==> config.mk <==
export PLATFORM = asap7
export DESIGN_NAME = race_puf_sequencer
export DESIGN_NICKNAME = d
export VERILOG_FILES = /design/src/rtl/puf_pkg.sv /design/src/rtl/sync_2ff.sv /design/src/rtl/race_puf_sequencer.sv
export SDC_FILE = /design/constraint.sdc
export NUM_CORES = 1
export LEC_CHECK = 0
export ABC_CLOCK_PERIOD_IN_PS = 320
export BUFFER_PORTS_ARGS = -buffer_cell BUFx4_ASAP7_75t_R
export CORE_AREA = 1 1 17 13.3
export CORNER = BC
export CTS_CLUSTER_DIAMETER = 50
export DETAILED_ROUTE_END_ITERATION = 8
export DIE_AREA = 0 0 18 14.3
export PLACE_DENSITY_LB_ADDON = 0.12
export REMOVE_ABC_BUFFERS = 1
export SLEW_MARGIN = 10
export SYNTH_ARGS = -nofsm -noshare
export SYNTH_HDL_FRONTEND = slang
export SYNTH_SLANG_ARGS = --single-unit
export TNS_END_PERCENT = 20
==> constraint.sdc <==
# times in ps, capacitances in fF
create_clock -name clk -period 320 [get_ports clk]
set_input_delay 16 -clock clk [delete_from_list [all_inputs] [get_ports clk]]
set_output_delay 16 -clock clk [all_outputs]
set_load 2 [all_outputs]
==> src/rtl/puf_pkg.sv <==
// Shared types and defaults for the race PUF sequencer.
package puf_pkg;

  localparam int unsigned RESP_BITS_DEF = 16;
  localparam int unsigned VOTES_DEF     = 5;
  localparam int unsigned SETTLE_DEF    = 4;
  localparam int unsigned TIMEOUT_DEF   = 255;
  localparam int unsigned CH_W_DEF      = 32;

  typedef enum logic [2:0] {
    S_IDLE,
    S_CLEAR,
    S_LAUNCH,
    S_WAIT,
    S_SAMPLE,
    S_RESOLVE,
    S_DONE
  } race_seq_state_t;

  // A bit resolves to 1 when strictly more than this many votes were 1.
  function automatic int unsigned maj_thresh(input int unsigned votes);
    return votes / 2;
  endfunction

endpackage

==> src/rtl/sync_2ff.sv <==
// Two-flop synchronizer for a single asynchronous level.
module sync_2ff (
  input  logic clk,
  input  logic reset,
  input  logic i_d,
  output logic o_q
);

  logic r_meta;
  logic r_sync;

  always_ff @(posedge clk) begin
    if (reset) begin
      r_meta <= 1'b0;
      r_sync <= 1'b0;
    end else begin
      r_meta <= i_d;
      r_sync <= r_meta;
    end
  end

  assign o_q = r_sync;

endmodule

==> src/rtl/race_puf_sequencer.sv <==
// Drives one race arbiter through VOTES evaluations per response bit and
// majority-decodes the result, flagging unstable bits and timed-out votes.
module race_puf_sequencer
  import puf_pkg::*;
#(
  parameter int unsigned RESP_BITS = RESP_BITS_DEF,
  parameter int unsigned VOTES     = VOTES_DEF,
  parameter int unsigned SETTLE    = SETTLE_DEF,
  parameter int unsigned TIMEOUT   = TIMEOUT_DEF,
  parameter int unsigned CH_W      = CH_W_DEF
) (
  input  logic                 clk,
  input  logic                 reset,
  input  logic                 start,
  input  logic [CH_W-1:0]      chal_base,
  output logic                 busy,
  output logic [CH_W-1:0]      chal_out,
  output logic                 arb_reset,
  output logic                 launch,
  input  logic                 arb_done,
  input  logic                 arb_out,
  output logic [RESP_BITS-1:0] resp,
  output logic [RESP_BITS-1:0] unstable,
  output logic                 timeout_err,
  output logic                 resp_valid
);

  localparam int unsigned VW  = $clog2(VOTES + 1);
  localparam int unsigned WW  = $clog2(TIMEOUT + 1);
  localparam int unsigned BW  = (RESP_BITS > 1) ? $clog2(RESP_BITS) : 1;
  localparam int unsigned SW  = $clog2(SETTLE + 1);
  localparam int unsigned THR = maj_thresh(VOTES);

  race_seq_state_t r_state;
  race_seq_state_t w_state_nxt;

  logic                 w_done_s;
  logic                 w_out_s;
  logic                 w_vote_last;
  logic                 w_bit_last;
  logic                 w_arb_reset_nxt;
  logic                 w_busy_nxt;
  logic                 w_launch_nxt;
  logic                 w_valid_nxt;

  logic [CH_W-1:0]      r_chal_base;
  logic [CH_W-1:0]      r_chal_out;
  logic [BW-1:0]        r_bit_idx;
  logic [VW-1:0]        r_vote_idx;
  logic [VW-1:0]        r_ones_cnt;
  logic [WW-1:0]        r_wait_cnt;
  logic [SW-1:0]        r_settle_cnt;
  logic                 r_vote_tmo;
  logic                 r_tmo_bit;
  logic [RESP_BITS-1:0] r_resp;
  logic [RESP_BITS-1:0] r_unstable;
  logic                 r_timeout_err;
  logic                 r_busy;
  logic                 r_arb_reset;
  logic                 r_launch;
  logic                 r_resp_valid;

  sync_2ff u_sync_done (
    .clk   (clk),
    .reset (reset),
    .i_d   (arb_done),
    .o_q   (w_done_s)
  );

  sync_2ff u_sync_out (
    .clk   (clk),
    .reset (reset),
    .i_d   (arb_out),
    .o_q   (w_out_s)
  );

  assign w_vote_last = (r_vote_idx == VW'(VOTES - 1));
  assign w_bit_last  = (r_bit_idx == BW'(RESP_BITS - 1));

  // Next state; registered outputs are derived from the state being entered.
  always_comb begin
    w_state_nxt     = r_state;
    w_arb_reset_nxt = 1'b1;
    w_busy_nxt      = 1'b1;
    w_launch_nxt    = 1'b0;
    w_valid_nxt     = 1'b0;
    case (r_state)
      S_IDLE:    if (start) w_state_nxt = S_CLEAR;
      S_CLEAR:   if (r_settle_cnt == SW'(SETTLE - 1)) w_state_nxt = S_LAUNCH;
      S_LAUNCH:  w_state_nxt = S_WAIT;
      S_WAIT:    if (w_done_s || (r_wait_cnt == WW'(TIMEOUT - 1))) w_state_nxt = S_SAMPLE;
      S_SAMPLE:  w_state_nxt = w_vote_last ? S_RESOLVE : S_CLEAR;
      S_RESOLVE: w_state_nxt = w_bit_last ? S_DONE : S_CLEAR;
      S_DONE:    w_state_nxt = S_IDLE;
      default:   w_state_nxt = S_IDLE;
    endcase
    case (w_state_nxt)
      S_IDLE:                     w_busy_nxt      = 1'b0;
      S_LAUNCH:                   begin
                                    w_arb_reset_nxt = 1'b0;
                                    w_launch_nxt    = 1'b1;
                                  end
      S_WAIT, S_SAMPLE:           w_arb_reset_nxt = 1'b0;
      S_DONE:                     w_valid_nxt     = 1'b1;
      default:                    w_busy_nxt      = 1'b1;
    endcase
  end

  always_ff @(posedge clk) begin
    if (reset) begin
      r_state       <= S_IDLE;
      r_chal_base   <= '0;
      r_chal_out    <= '0;
      r_bit_idx     <= '0;
      r_vote_idx    <= '0;
      r_ones_cnt    <= '0;
      r_wait_cnt    <= '0;
      r_settle_cnt  <= '0;
      r_vote_tmo    <= 1'b0;
      r_tmo_bit     <= 1'b0;
      r_resp        <= '0;
      r_unstable    <= '0;
      r_timeout_err <= 1'b0;
      r_busy        <= 1'b0;
      r_arb_reset   <= 1'b1;
      r_launch      <= 1'b0;
      r_resp_valid  <= 1'b0;
    end else begin
      r_state      <= w_state_nxt;
      r_busy       <= w_busy_nxt;
      r_arb_reset  <= w_arb_reset_nxt;
      r_launch     <= w_launch_nxt;
      r_resp_valid <= w_valid_nxt;
      r_settle_cnt <= (r_state == S_CLEAR) ? r_settle_cnt + SW'(1) : '0;
      case (r_state)
        S_IDLE: begin
          if (start) begin
            r_chal_base   <= chal_base;
            r_chal_out    <= chal_base;
            r_bit_idx     <= '0;
            r_vote_idx    <= '0;
            r_ones_cnt    <= '0;
            r_tmo_bit     <= 1'b0;
            r_resp        <= '0;
            r_unstable    <= '0;
            r_timeout_err <= 1'b0;
          end
        end
        S_LAUNCH: r_wait_cnt <= '0;
        S_WAIT: begin
          // Holds on exit: 1 only when leaving through the timeout.
          r_vote_tmo <= ~w_done_s;
          if (!w_done_s && (r_wait_cnt != WW'(TIMEOUT - 1))) begin
            r_wait_cnt <= r_wait_cnt + WW'(1);
          end
        end
        S_SAMPLE: begin
          if (r_vote_tmo) begin
            r_timeout_err <= 1'b1;
            r_tmo_bit     <= 1'b1;
          end else begin
            r_ones_cnt <= r_ones_cnt + VW'(w_out_s);
          end
          r_vote_idx <= r_vote_idx + VW'(1);
        end
        S_RESOLVE: begin
          r_resp[r_bit_idx]     <= (r_ones_cnt > VW'(THR));
          r_unstable[r_bit_idx] <= ((r_ones_cnt != '0) && (r_ones_cnt != VW'(VOTES))) || r_tmo_bit;
          r_ones_cnt            <= '0;
          r_vote_idx            <= '0;
          r_tmo_bit             <= 1'b0;
          if (!w_bit_last) begin
            r_bit_idx  <= r_bit_idx + BW'(1);
            r_chal_out <= r_chal_base + CH_W'(r_bit_idx) + CH_W'(1);
          end
        end
        default: ;
      endcase
    end
  end

  assign busy        = r_busy;
  assign chal_out    = r_chal_out;
  assign arb_reset   = r_arb_reset;
  assign launch      = r_launch;
  assign resp        = r_resp;
  assign unstable    = r_unstable;
  assign timeout_err = r_timeout_err;
  assign resp_valid  = r_resp_valid;

endmodule

==> metrics, run 1 <==
status completed; CP Launch Type flip-flop; M2 Routed Length 828 um; worst relative slew slack 63.69%; Final period util 86.73%; YS warnings 1; Syn-to-layout area delta 23.03%; maxcap violations 0; clock transition at the registers of the reported paths 11 ps; I/O Buffers 105; drt first pass iters 6; Post-CTS Setup Bufs 0; Final min period 277.5 ps; Vias 7076; crit path cell chain AND2x2 > INVx1 > FAx1 > OA22x2 > AO211x2 > OR3x1 > OR4x1 > XOR2x2 > AO21x2; CP arrival 330 ps; Hold Fails Final Rpt 0; Fmax achieved 3.603 GHz; worst vdd ir 4.913 mV; pin slew with the least headroom to its limit 116.2 ps; CP Max Fanout 8; placed cell count 885; grt total ovfl 0; # resized after CTS 0; # IOs 106; WP data required 373 ps; unique cell type count in the Yosys netlist 35; clock tree sinks 131; H-tree levels 4; Post-route DRC 0; Root Buffer BUFx4; pwr/cell area 13260 mW/mm^2; routed len/inst 2.051 um; Syn Inst Count 722; critical path's largest stage delay 44 ps; kind of critical path reg -> reg; Final setup viols 0; Mapped Area 94.77 um^2; drt total wl 2028 um; post-DP HPWL 1387 um; All-Layer GR Usage 9.757%; Placer Congestion 0.5728; Yosys reg bits 131; clk buf depth 2; later-pin clock latency in the skew report 61 ps; Finished Layout Cells 989; RSZ-0062 raised after global routing no; Clock Skews 3.390 ps; first-pass GRT wire length 3295 um; number of global-route vias before repair 6744; CTS tree done; Finished Core Util 60.24%; die area 257.4 um^2; initial core utilization 48.96%; die width 18 um; antenna viol nets, final 0; Hold WC Path Type in -> reg; # diodes 0; P_leak 0.07456 uW; largest net degree at the start of global routing 39; share of cells above drive strength 1 45.05%; Slew Limit Fails 0; core footprint 193.5 um^2; Nets 925; CTS buffer count 17; Initial DRC Count 214; Crit. End Element flip-flop; M4 wire length 154 um; Slowest-stage cell, CP DFFHQNx1; M3 wire length 985 um; Die H 14.30 um; syn avg cell area 0.1313 um^2; Vias/cell 7.155; Seq/Total Area, Yosys 40.31%; # rows 45
## through the flow
step	power (uW)	worst slack, ps	instance area [um^2]	hold slack [ps]	setup TNS, ps
2_1_floorplan	814.5	-2.448	91.21	10.73	-3.753
3_3_place_gp	869.0	44.18	106.1	32.08	0
3_5_place_dp	870.3	40.03	106.1	32.04	0
4_1_cts	1552	44.32	116.6	0.5488	0
5_1_grt	1581	32.73	116.6	0.4634	0
6_report	1546	42.48	116.6	2.404	0
## worst paths after layout
path / to / cells past startpoint / startpoint / slack (ps)
worst max-delay path: chal_out[29]$_SDFFE_PP0P_ / 9 / r_chal_base[0]$_SDFFE_PP0P_ / 42
worst min register to register: u_sync_out.o_q$_SDFF_PP0_ / 1 / u_sync_out.r_meta$_SDFF_PP0_ / 32
worst min-delay path: r_chal_base[29]$_SDFFE_PP0P_ / 5 / chal_base[29] / 2
worst max register to register: chal_out[29]$_SDFFE_PP0P_ / 9 / r_chal_base[0]$_SDFFE_PP0P_ / 42
## layer usage
metal	vias up	share of wire (%)	GRT usage, %
M1	2789	-	-
M2	3812	41	22.60
M3	389	49	19.22
M4	86	7.6	2.850
M5	0	3.0	2.808
M6	0	0	0
M7	-	0	0
## cells in the final DEF (no fill, tap or decap), drive strengths merged
master / n
AND2: 53
AND3: 19
AND4: 5
AND5: 2
AO21: 42
AO211: 1
AO221: 7
AO32: 3
AOI21: 15
AOI211: 14
BUF: 223
DFFHQN: 131
FA: 1
INV: 92
MAJ: 4
NAND2: 40
NAND3: 1
NOR2: 31
OA21: 30
OA211: 44
OA22: 1
OAI21: 15
OAI22: 27
OR2: 9
OR3: 37
OR4: 17
OR5: 2
XNOR2: 16
XOR2: 17
## critical path: cells and delay by family (launching register included)
family                   cells  cell delay, ps
AO/OA/AOI/OAI                3              63
XOR/XNOR                     1              27
adder cells (fa/ha/maj)      1              26
buffers and inverters        1               9
flip-flops                   1              44
AND/OR/NAND/NOR              3              97
## what timing repair did
action / 4_1_cts / 5_1_grt
setup endpoints to repair: 0 / 0
hold endpoints to repair: 56 / 0
hold buffers: 73 / 0
## report_power, final
part / internal [uW] / switching [uW]
sequential: 651 / 25.4
clock: 429 / 244
combinational: 110 / 86.8
## kinds of logic (layout without fill, tap and decap cells)
group | after synthesis | count (layout) | synth area share, %
flip-flops | 131 | 131 | 40.31
buffers and inverters | 138 | 315 | 7.954
XOR/XNOR | 33 | 33 | 5.585
adder cells (fa/ha/maj) | 5 | 5 | 0.7692
AO/OA/AOI/OAI | 199 | 199 | 24.82
AND/OR/NAND/NOR | 216 | 216 | 20.57
## cells in the mapped netlist
library cell | instances | share of area (%)
DFFHQNx1 | 131 | 40
NOR2x2 | 1 | 0.15
OR2x2 | 9 | 0.83
NAND2x1 | 40 | 3.7
FAx1 | 1 | 0.22
AO221x1 | 7 | 1.1
AO211x2 | 1 | 0.25
OR3x1 | 36 | 3.3
BUFx3 | 4 | 0.37
NOR2x1 | 30 | 2.8
AO32x1 | 3 | 0.37
AND2x2 | 53 | 4.9
OA211x2 | 44 | 5.4
OR3x2 | 1 | 0.11
AOI21x1 | 15 | 1.8
AO21x1 | 41 | 3.8
OA22x2 | 1 | 0.15
BUFx6f | 1 | 0.15
OR5x1 | 2 | 0.25
OA21x2 | 30 | 3.2
AND5x1 | 2 | 0.25
OAI22x1 | 27 | 4.2
AND4x1 | 5 | 0.54
INVx1 | 91 | 4.2
XOR2x2 | 17 | 2.9
MAJx2 | 4 | 0.55
XNOR2x2 | 16 | 2.7
NAND3x1 | 1 | 0.17
OAI21x1 | 15 | 1.8
AND3x1 | 19 | 1.8
AO21x2 | 1 | 0.11
OR4x1 | 16 | 1.7
AOI211x1 | 14 | 2.6
OR4x2 | 1 | 0.12
BUFx2 | 42 | 3.2
## sequential cells by signal, summed over array words and instances, names as in the netlist
name and flops:
resp_valid 1, r_vote_tmo 1, r_wait_cnt 8, r_chal_base 32, resp 16, r_ones_cnt 3, r_tmo_bit 1, u_sync_done.r_meta 1
u_sync_out.o_q 1, u_sync_out.r_meta 1, u_sync_done.o_q 1, r_settle_cnt 3, r_vote_idx 3, r_state 3, chal_out 32, busy 1
timeout_err 1, r_bit_idx 4, unstable 16, launch 1, arb_reset 1
## layout make-up
class / instances / area [um^2]
repair buffers: 193 / 17.53
multi-input cells: 453 / 49.05
clock inverters: 1 / 0.07290
well taps: 90 / 2.624
clock buffers: 30 / 5.132
inverters: 91 / 3.995
fillers: 998 / 76.95
flip-flops and latches: 131 / 38.20
(Power assumes the default switching activity.)
==> run 2, diff against run 1 <==
Settings changed: CTS_BUF_LIST set to BUFx4_ASAP7_75t_R BUFx8_ASAP7_75t_R.
==> run 2 against run 1 <==
Against the previous run:
- global-route usage down 0.088 points
- final area down 0.93%
- sequential share of layout area up 0.31 points
- combinational power about the same
- worst hold slack better by 1.6 ps
- final cell count down 0.40%
- register-to-register slack about the same
- clock skew up 0.52 ps
- non-clock buffer count down 4
- first-iteration DRC count down 26%
- worst setup slack about the same
- die area unchanged
- largest power group unchanged
==> metrics, run 2 (synthesized netlist as in run 1, its figures left out) <==
pwr/cell area 12410 mW/mm^2 (-6.4%); placed cell count 885 (unchanged); worst relative slew slack 65.37% (+1.7 points); placement-stage worst setup slack 40.03 ps (unchanged); CTS tree done; # rows 45 (unchanged); Final setup viols 0 (unchanged); Final min period 277.6 ps (+0.03790 ps); worst vdd ir 5.079 mV (+3.4%); post-DP HPWL 1387 um (unchanged); Die H 14.30 um (unchanged); commonest non-fill, non-tap cell in the layout DFFHQNx1; maxcap violations 0 (unchanged); RSZ-0062 raised after global routing no; Post-route DRC 0 (unchanged); M2 Routed Length 814 um (-1.7%); kind of critical path reg -> reg; Placer Congestion 0.5728 (unchanged); H-tree levels 4 (unchanged); Initial DRC Count 159 (-26%); largest net degree at the start of global routing 39 (unchanged); Filler cells 1005 (+0.70%); Vias/cell 7.112 (-0.60%); pin slew with the least headroom to its limit 110.8 ps (-5.386 ps); # IOs 106 (unchanged); first-pass GRT wire length 3263 um (-0.97%); drt first pass iters 4 (-2); die width 18 um (unchanged); later-pin clock latency in the skew report 58 ps (-3 ps); Int Pwr 1091 uW (-8.4%); Hold WC Path Type in -> reg; CTS buffer count 17 (unchanged); P_leak 0.07333 uW (-1.7%); Final WS setup 42.44 ps (-0.03790 ps); # diodes 0 (unchanged); clk buf depth 2 (unchanged); Crit. End Element flip-flop; Root Buffer BUFx4; All-Layer GR Usage 9.669% (-0.088 points); Fmax achieved 3.603 GHz (about the same); share of cells above drive strength 1 44.80% (-0.25 points); I/O Buffers 105 (unchanged); Vias 7005 (-1.0%); # resized after CTS 0 (unchanged); Clock Skews 3.909 ps (+0.5191 ps); commonest non-fill, non-tap cells in the layout DFFHQNx1 (131), BUFx4 (111), INVx1 (90), BUFx2 (69), AND2x2 (53); M4 wire length 172 um (+12%); initial core utilization 48.96% (unchanged); antenna viol nets, final 0 (unchanged); die area 257.4 um^2 (unchanged); Top Layer Used M5; number of global-route vias before repair 6701 (-0.64%); CP Max Fanout 8 (unchanged); core footprint 193.5 um^2 (unchanged); Final period util 86.74% (about the same); WP data required 369 ps (-4 ps); routed len/inst 2.036 um (-0.73%); Combinational Power Share 13.6% (+0.9 points); Sw Pwr 342.8 uW (-3.7%); grt total ovfl 0 (unchanged); clock transition at the registers of the reported paths 13 ps (+2 ps); sequential share of power 47.1% (+3.4 points); CP Launch Type flip-flop; sw frac 23.92% (+0.90 points); Clock Power Share 39.3% (-4.2 points); CP arrival 327 ps (-4 ps); Finished Layout Cells 985 (-0.40%); drt total wl 2005 um (-1.1%); Slew Limit Fails 0 (unchanged); Finished Core Util 59.68% (-0.56 points); status completed; clock tree sinks 131 (unchanged); M3 wire length 957 um (-2.8%); Nets 921 (-0.43%); Syn-to-layout area delta 21.89%; Hold Fails Final Rpt 0 (unchanged)
## run 2: cell count changes in the layout (fill, tap and decap cells not counted), sizes merged
cell / delta
BUF: -8
INV: +4
## run 2: final timing paths
kind | from | cells past startpoint | slack [ps] | to
worst min-delay path | chal_base[20] | 5 | 4 | chal_out[20]$_SDFFE_PP0P_
worst max-delay path | r_chal_base[0]$_SDFFE_PP0P_ | 9 | 42 | chal_out[29]$_SDFFE_PP0P_
worst max register to register | r_chal_base[0]$_SDFFE_PP0P_ | 9 | 42 | chal_out[29]$_SDFFE_PP0P_
worst min register to register | u_sync_out.r_meta$_SDFF_PP0_ | 1 | 32 | u_sync_out.o_q$_SDFF_PP0_
## run 2: power by group through the flow
| stage | sequential, uW | clock, uW | combinational (uW) |
|---|---|---|---|
| after global routing | 677 | 587 | 204 |
| after floorplan | 691 | 0 | 124 |
| after global placement | 693 | 0 | 176 |
| after CTS | 675 | 568 | 196 |
| final | 675 | 563 | 195 |
| after detailed placement | 694 | 0 | 177 |
## run 2: cell type report
class	count	area (um^2)	area share [%]
Clock buffer	26	4.112	3.559
Clock inverter	5	0.3062	0.2651
Inverter	91	3.995	3.458
Multi-Input combinational cell	453	49.05	42.46
Sequential cell	131	38.20	33.07
Tap cell	90	2.624	2.272
Timing Repair Buffer	189	17.23	14.92
## run 2: stage by stage
stage          hold slack (ps)  instance area, um^2  setup TNS [ps]  power [uW]
2_1_floorplan            10.73                91.21          -3.753       814.5
3_3_place_gp             32.08                106.1               0       869.0
3_5_place_dp             32.04                106.1               0       870.3
4_1_cts                  1.960                115.5               0        1440
5_1_grt                  1.359                115.5               0        1468
6_report                 3.998                115.5               0        1433
## run 2: layer usage
| layer | vias to the layer above | global-route usage, % |
|---|---|---|
| M7 | - | 0 |
| M6 | 0 | 0 |
| M5 | 0 | 2.855 |
| M4 | 88 | 2.880 |
| M3 | 382 | 18.75 |
| M2 | 3754 | 22.65 |
| M1 | 2781 | - |
## run 2: what timing repair did
action	CTS	global route
setup buffers	0	0
endpoints found under the hold margin	51	0
hold buffers	69	0
## run 2: critical path, cell delays in order, from the launching register on
cell	delay, ps
DFFHQNx1	44
AND2x2	21
INVx1	9
FAx1	26
OA22x2	27
AO211x2	21
OR3x1	39
OR4x1	37
XOR2x2	27
AO21x2	14
==> run 3, diff against run 2 <==
Settings changed: ABC_CLOCK_PERIOD_IN_PS 320 to 286.
Clock period 320 ps to 286 ps, I/O delays scaled along.
==> run 3 against run 2 <==
Against the previous run:
- combinational power increased by 15%
- sequential share of layout area fell by 0.23 points
- global-route usage up 0.16 points
- register-to-register slack got worse by 27 ps
- sequential power grew 12%
- highest routed layer unchanged
- die area is the same
- count of clock-buffer cells in the layout down 6
==> metrics, run 3 (synthesized netlist as in run 1, its figures left out) <==
H-tree levels 4 (unchanged); pwr/cell area 13460 mW/mm^2 (+8.5%); worst relative slew slack 71.87% (+6.5 points); Final setup viols 0 (unchanged); WP data required 335 ps (-34 ps); # diodes 0 (unchanged); I/O Buffers 105 (unchanged); Int Pwr 1162 uW (+6.5%); CTS tree done; Die H 14.30 um (unchanged); Placer Congestion 0.5615 (-2.0%); clock transition at the registers of the reported paths 12 ps (about the same); post-DP HPWL 1425 um (+2.8%); # resized after CTS 0 (unchanged); die width 18 um (unchanged); largest net degree at the start of global routing 33 (-15%); Root Buffer BUFx4; Post-route DRC 0 (unchanged); P_leak 0.07405 uW (+0.98%); Crit. End Element flip-flop; commonest non-fill, non-tap cell in the layout DFFHQNx1; drt total wl 2054 um (+2.4%); # IOs 106 (unchanged); Post-CTS Setup Bufs 0 (unchanged); maxcap violations 0 (unchanged); later-pin clock latency in the skew report 58 ps (about the same); sequential cell area 38.20 um^2 (unchanged); Clock Skews 4.240 ps (+0.3317 ps); pin slew with the least headroom to its limit 90.02 ps (-20.79 ps); Slew Limit Fails 0 (unchanged); clock tree sinks 131 (unchanged); CP Max Fanout 8 (unchanged); RSZ-0062 raised after global routing no; CTS buffer count 17 (unchanged); Multi-input gate area 49.05 um^2 (unchanged); die area 257.4 um^2 (unchanged); worst vdd ir 5.555 mV (+9.4%); Sw Pwr 403.7 uW (+18%); number of global-route vias before repair 6864 (+2.4%); setup_tns 0 ps (unchanged); Nets 936 (+1.6%); sequential share of power 48.2% (+1.1 points); initial core utilization 48.96% (unchanged); core footprint 193.5 um^2 (unchanged); share of cells above drive strength 1 45.77% (+0.97 points); Finished Core Util 60.10% (+0.41 points); CP arrival 319 ps (-7 ps); # rows 45 (unchanged); Filler cells 1019 (+1.4%); Final min period 270.6 ps (-6.979 ps); Hold WC Path Type in -> reg; grt total ovfl 0 (unchanged); Vias/cell 7.114 (about the same); Pwr Total 1566 uW (+9.2%); M4 wire length 169 um (-1.7%); Clock Power Share 37.4% (-1.9 points); M2 Routed Length 841 um (+3.3%); status completed; routed len/inst 2.052 um (+0.81%); Combinational Power Share 14.4% (+0.8 points); first-pass GRT wire length 3302 um (+1.2%); Initial DRC Count 152 (-4.4%); Fmax achieved 3.696 GHz (+2.6%); Top Layer Used M5; antenna viol nets, final 0 (unchanged); kind of critical path reg -> reg; commonest non-fill, non-tap cells in the layout DFFHQNx1 (131), BUFx4 (108), INVx1 (90), BUFx2 (75), AND2x2 (53); Final period util 94.61% (+7.9 points); Hold Fails Final Rpt 0 (unchanged); drt first pass iters 6 (+2); M3 wire length 979 um (+2.3%); Vias 7121 (+1.7%); All-Layer GR Usage 9.826% (+0.16 points); CP Launch Type flip-flop; Syn-to-layout area delta 22.74%; clk buf depth 2 (unchanged); sw frac 25.78% (+1.9 points)
==> run 3: cell type report <==
class	count	share of cell area (%)
Clock buffer	20	2.820
Timing Repair Buffer	204	15.82
Multi-Input combinational cell	453	42.17
Clock inverter	12	0.6643
Inverter	91	3.434
Tap cell	90	2.256
Sequential cell	131	32.84
==> run 3: worst max-delay path: stages, from the launching register on <==
cell      delay (ps)
DFFHQNx1          38
AND2x2            20
INVx1              9
FAx1              26
OA22x2            27
AO211x2           21
OR3x1             39
OR4x1             37
XOR2x2            27
AO21x2            15
==> run 3: final timing paths <==
path                                              startpoint                        end  slack [ps]  depth (start not counted)
worst min-delay path                           chal_base[30]  chal_out[30]$_SDFFE_PP0P_           3                          5
worst max-delay path               r_bit_idx[0]$_SDFFE_PP0P_  chal_out[29]$_SDFFE_PP0P_          15                          9
worst min register to register  u_sync_out.r_meta$_SDFF_PP0_  u_sync_out.o_q$_SDFF_PP0_          31                          1
worst max register to register     r_bit_idx[0]$_SDFFE_PP0P_  chal_out[29]$_SDFFE_PP0P_          15                          9
==> run 3: metal layers <==
metal  GRT usage (%)  vias up
M4             2.728       87
M2             22.48     3820
M5             2.995        0
M3             19.56      402
M6                 0        0
M7                 0        -
M1                 -     2812
==> run 3: power by group through the flow <==
stage	clock network, uW	logic (uW)	registers [uW]
2_1_floorplan	0	139	773
3_3_place_gp	0	201	775
3_5_place_dp	0	202	775
4_1_cts	592	225	754
5_1_grt	614	235	756
6_report	586	225	754
==> run 3: what timing repair did <==
item,in CTS,in global routing
setup endpoints to repair,0,0
hold buffers,73,2
hold endpoints to repair,58,2
==> run 3: stage by stage <==
| step | cells | hold slack [ps] | setup WS [ps] | instance area (um^2) |
|---|---|---|---|---|
| after floorplan | 675 | 9.034 | -36.45 | 91.21 |
| after global placement | 894 | 32.91 | 17.58 | 106.8 |
| after detailed placement | 894 | 33.31 | 14.74 | 106.8 |
| after CTS | 999 | 0.3869 | 18.68 | 116.2 |
| after global routing | 1001 | 0.4325 | 9.676 | 116.3 |
| final | 1001 | 3.483 | 15.42 | 116.3 |
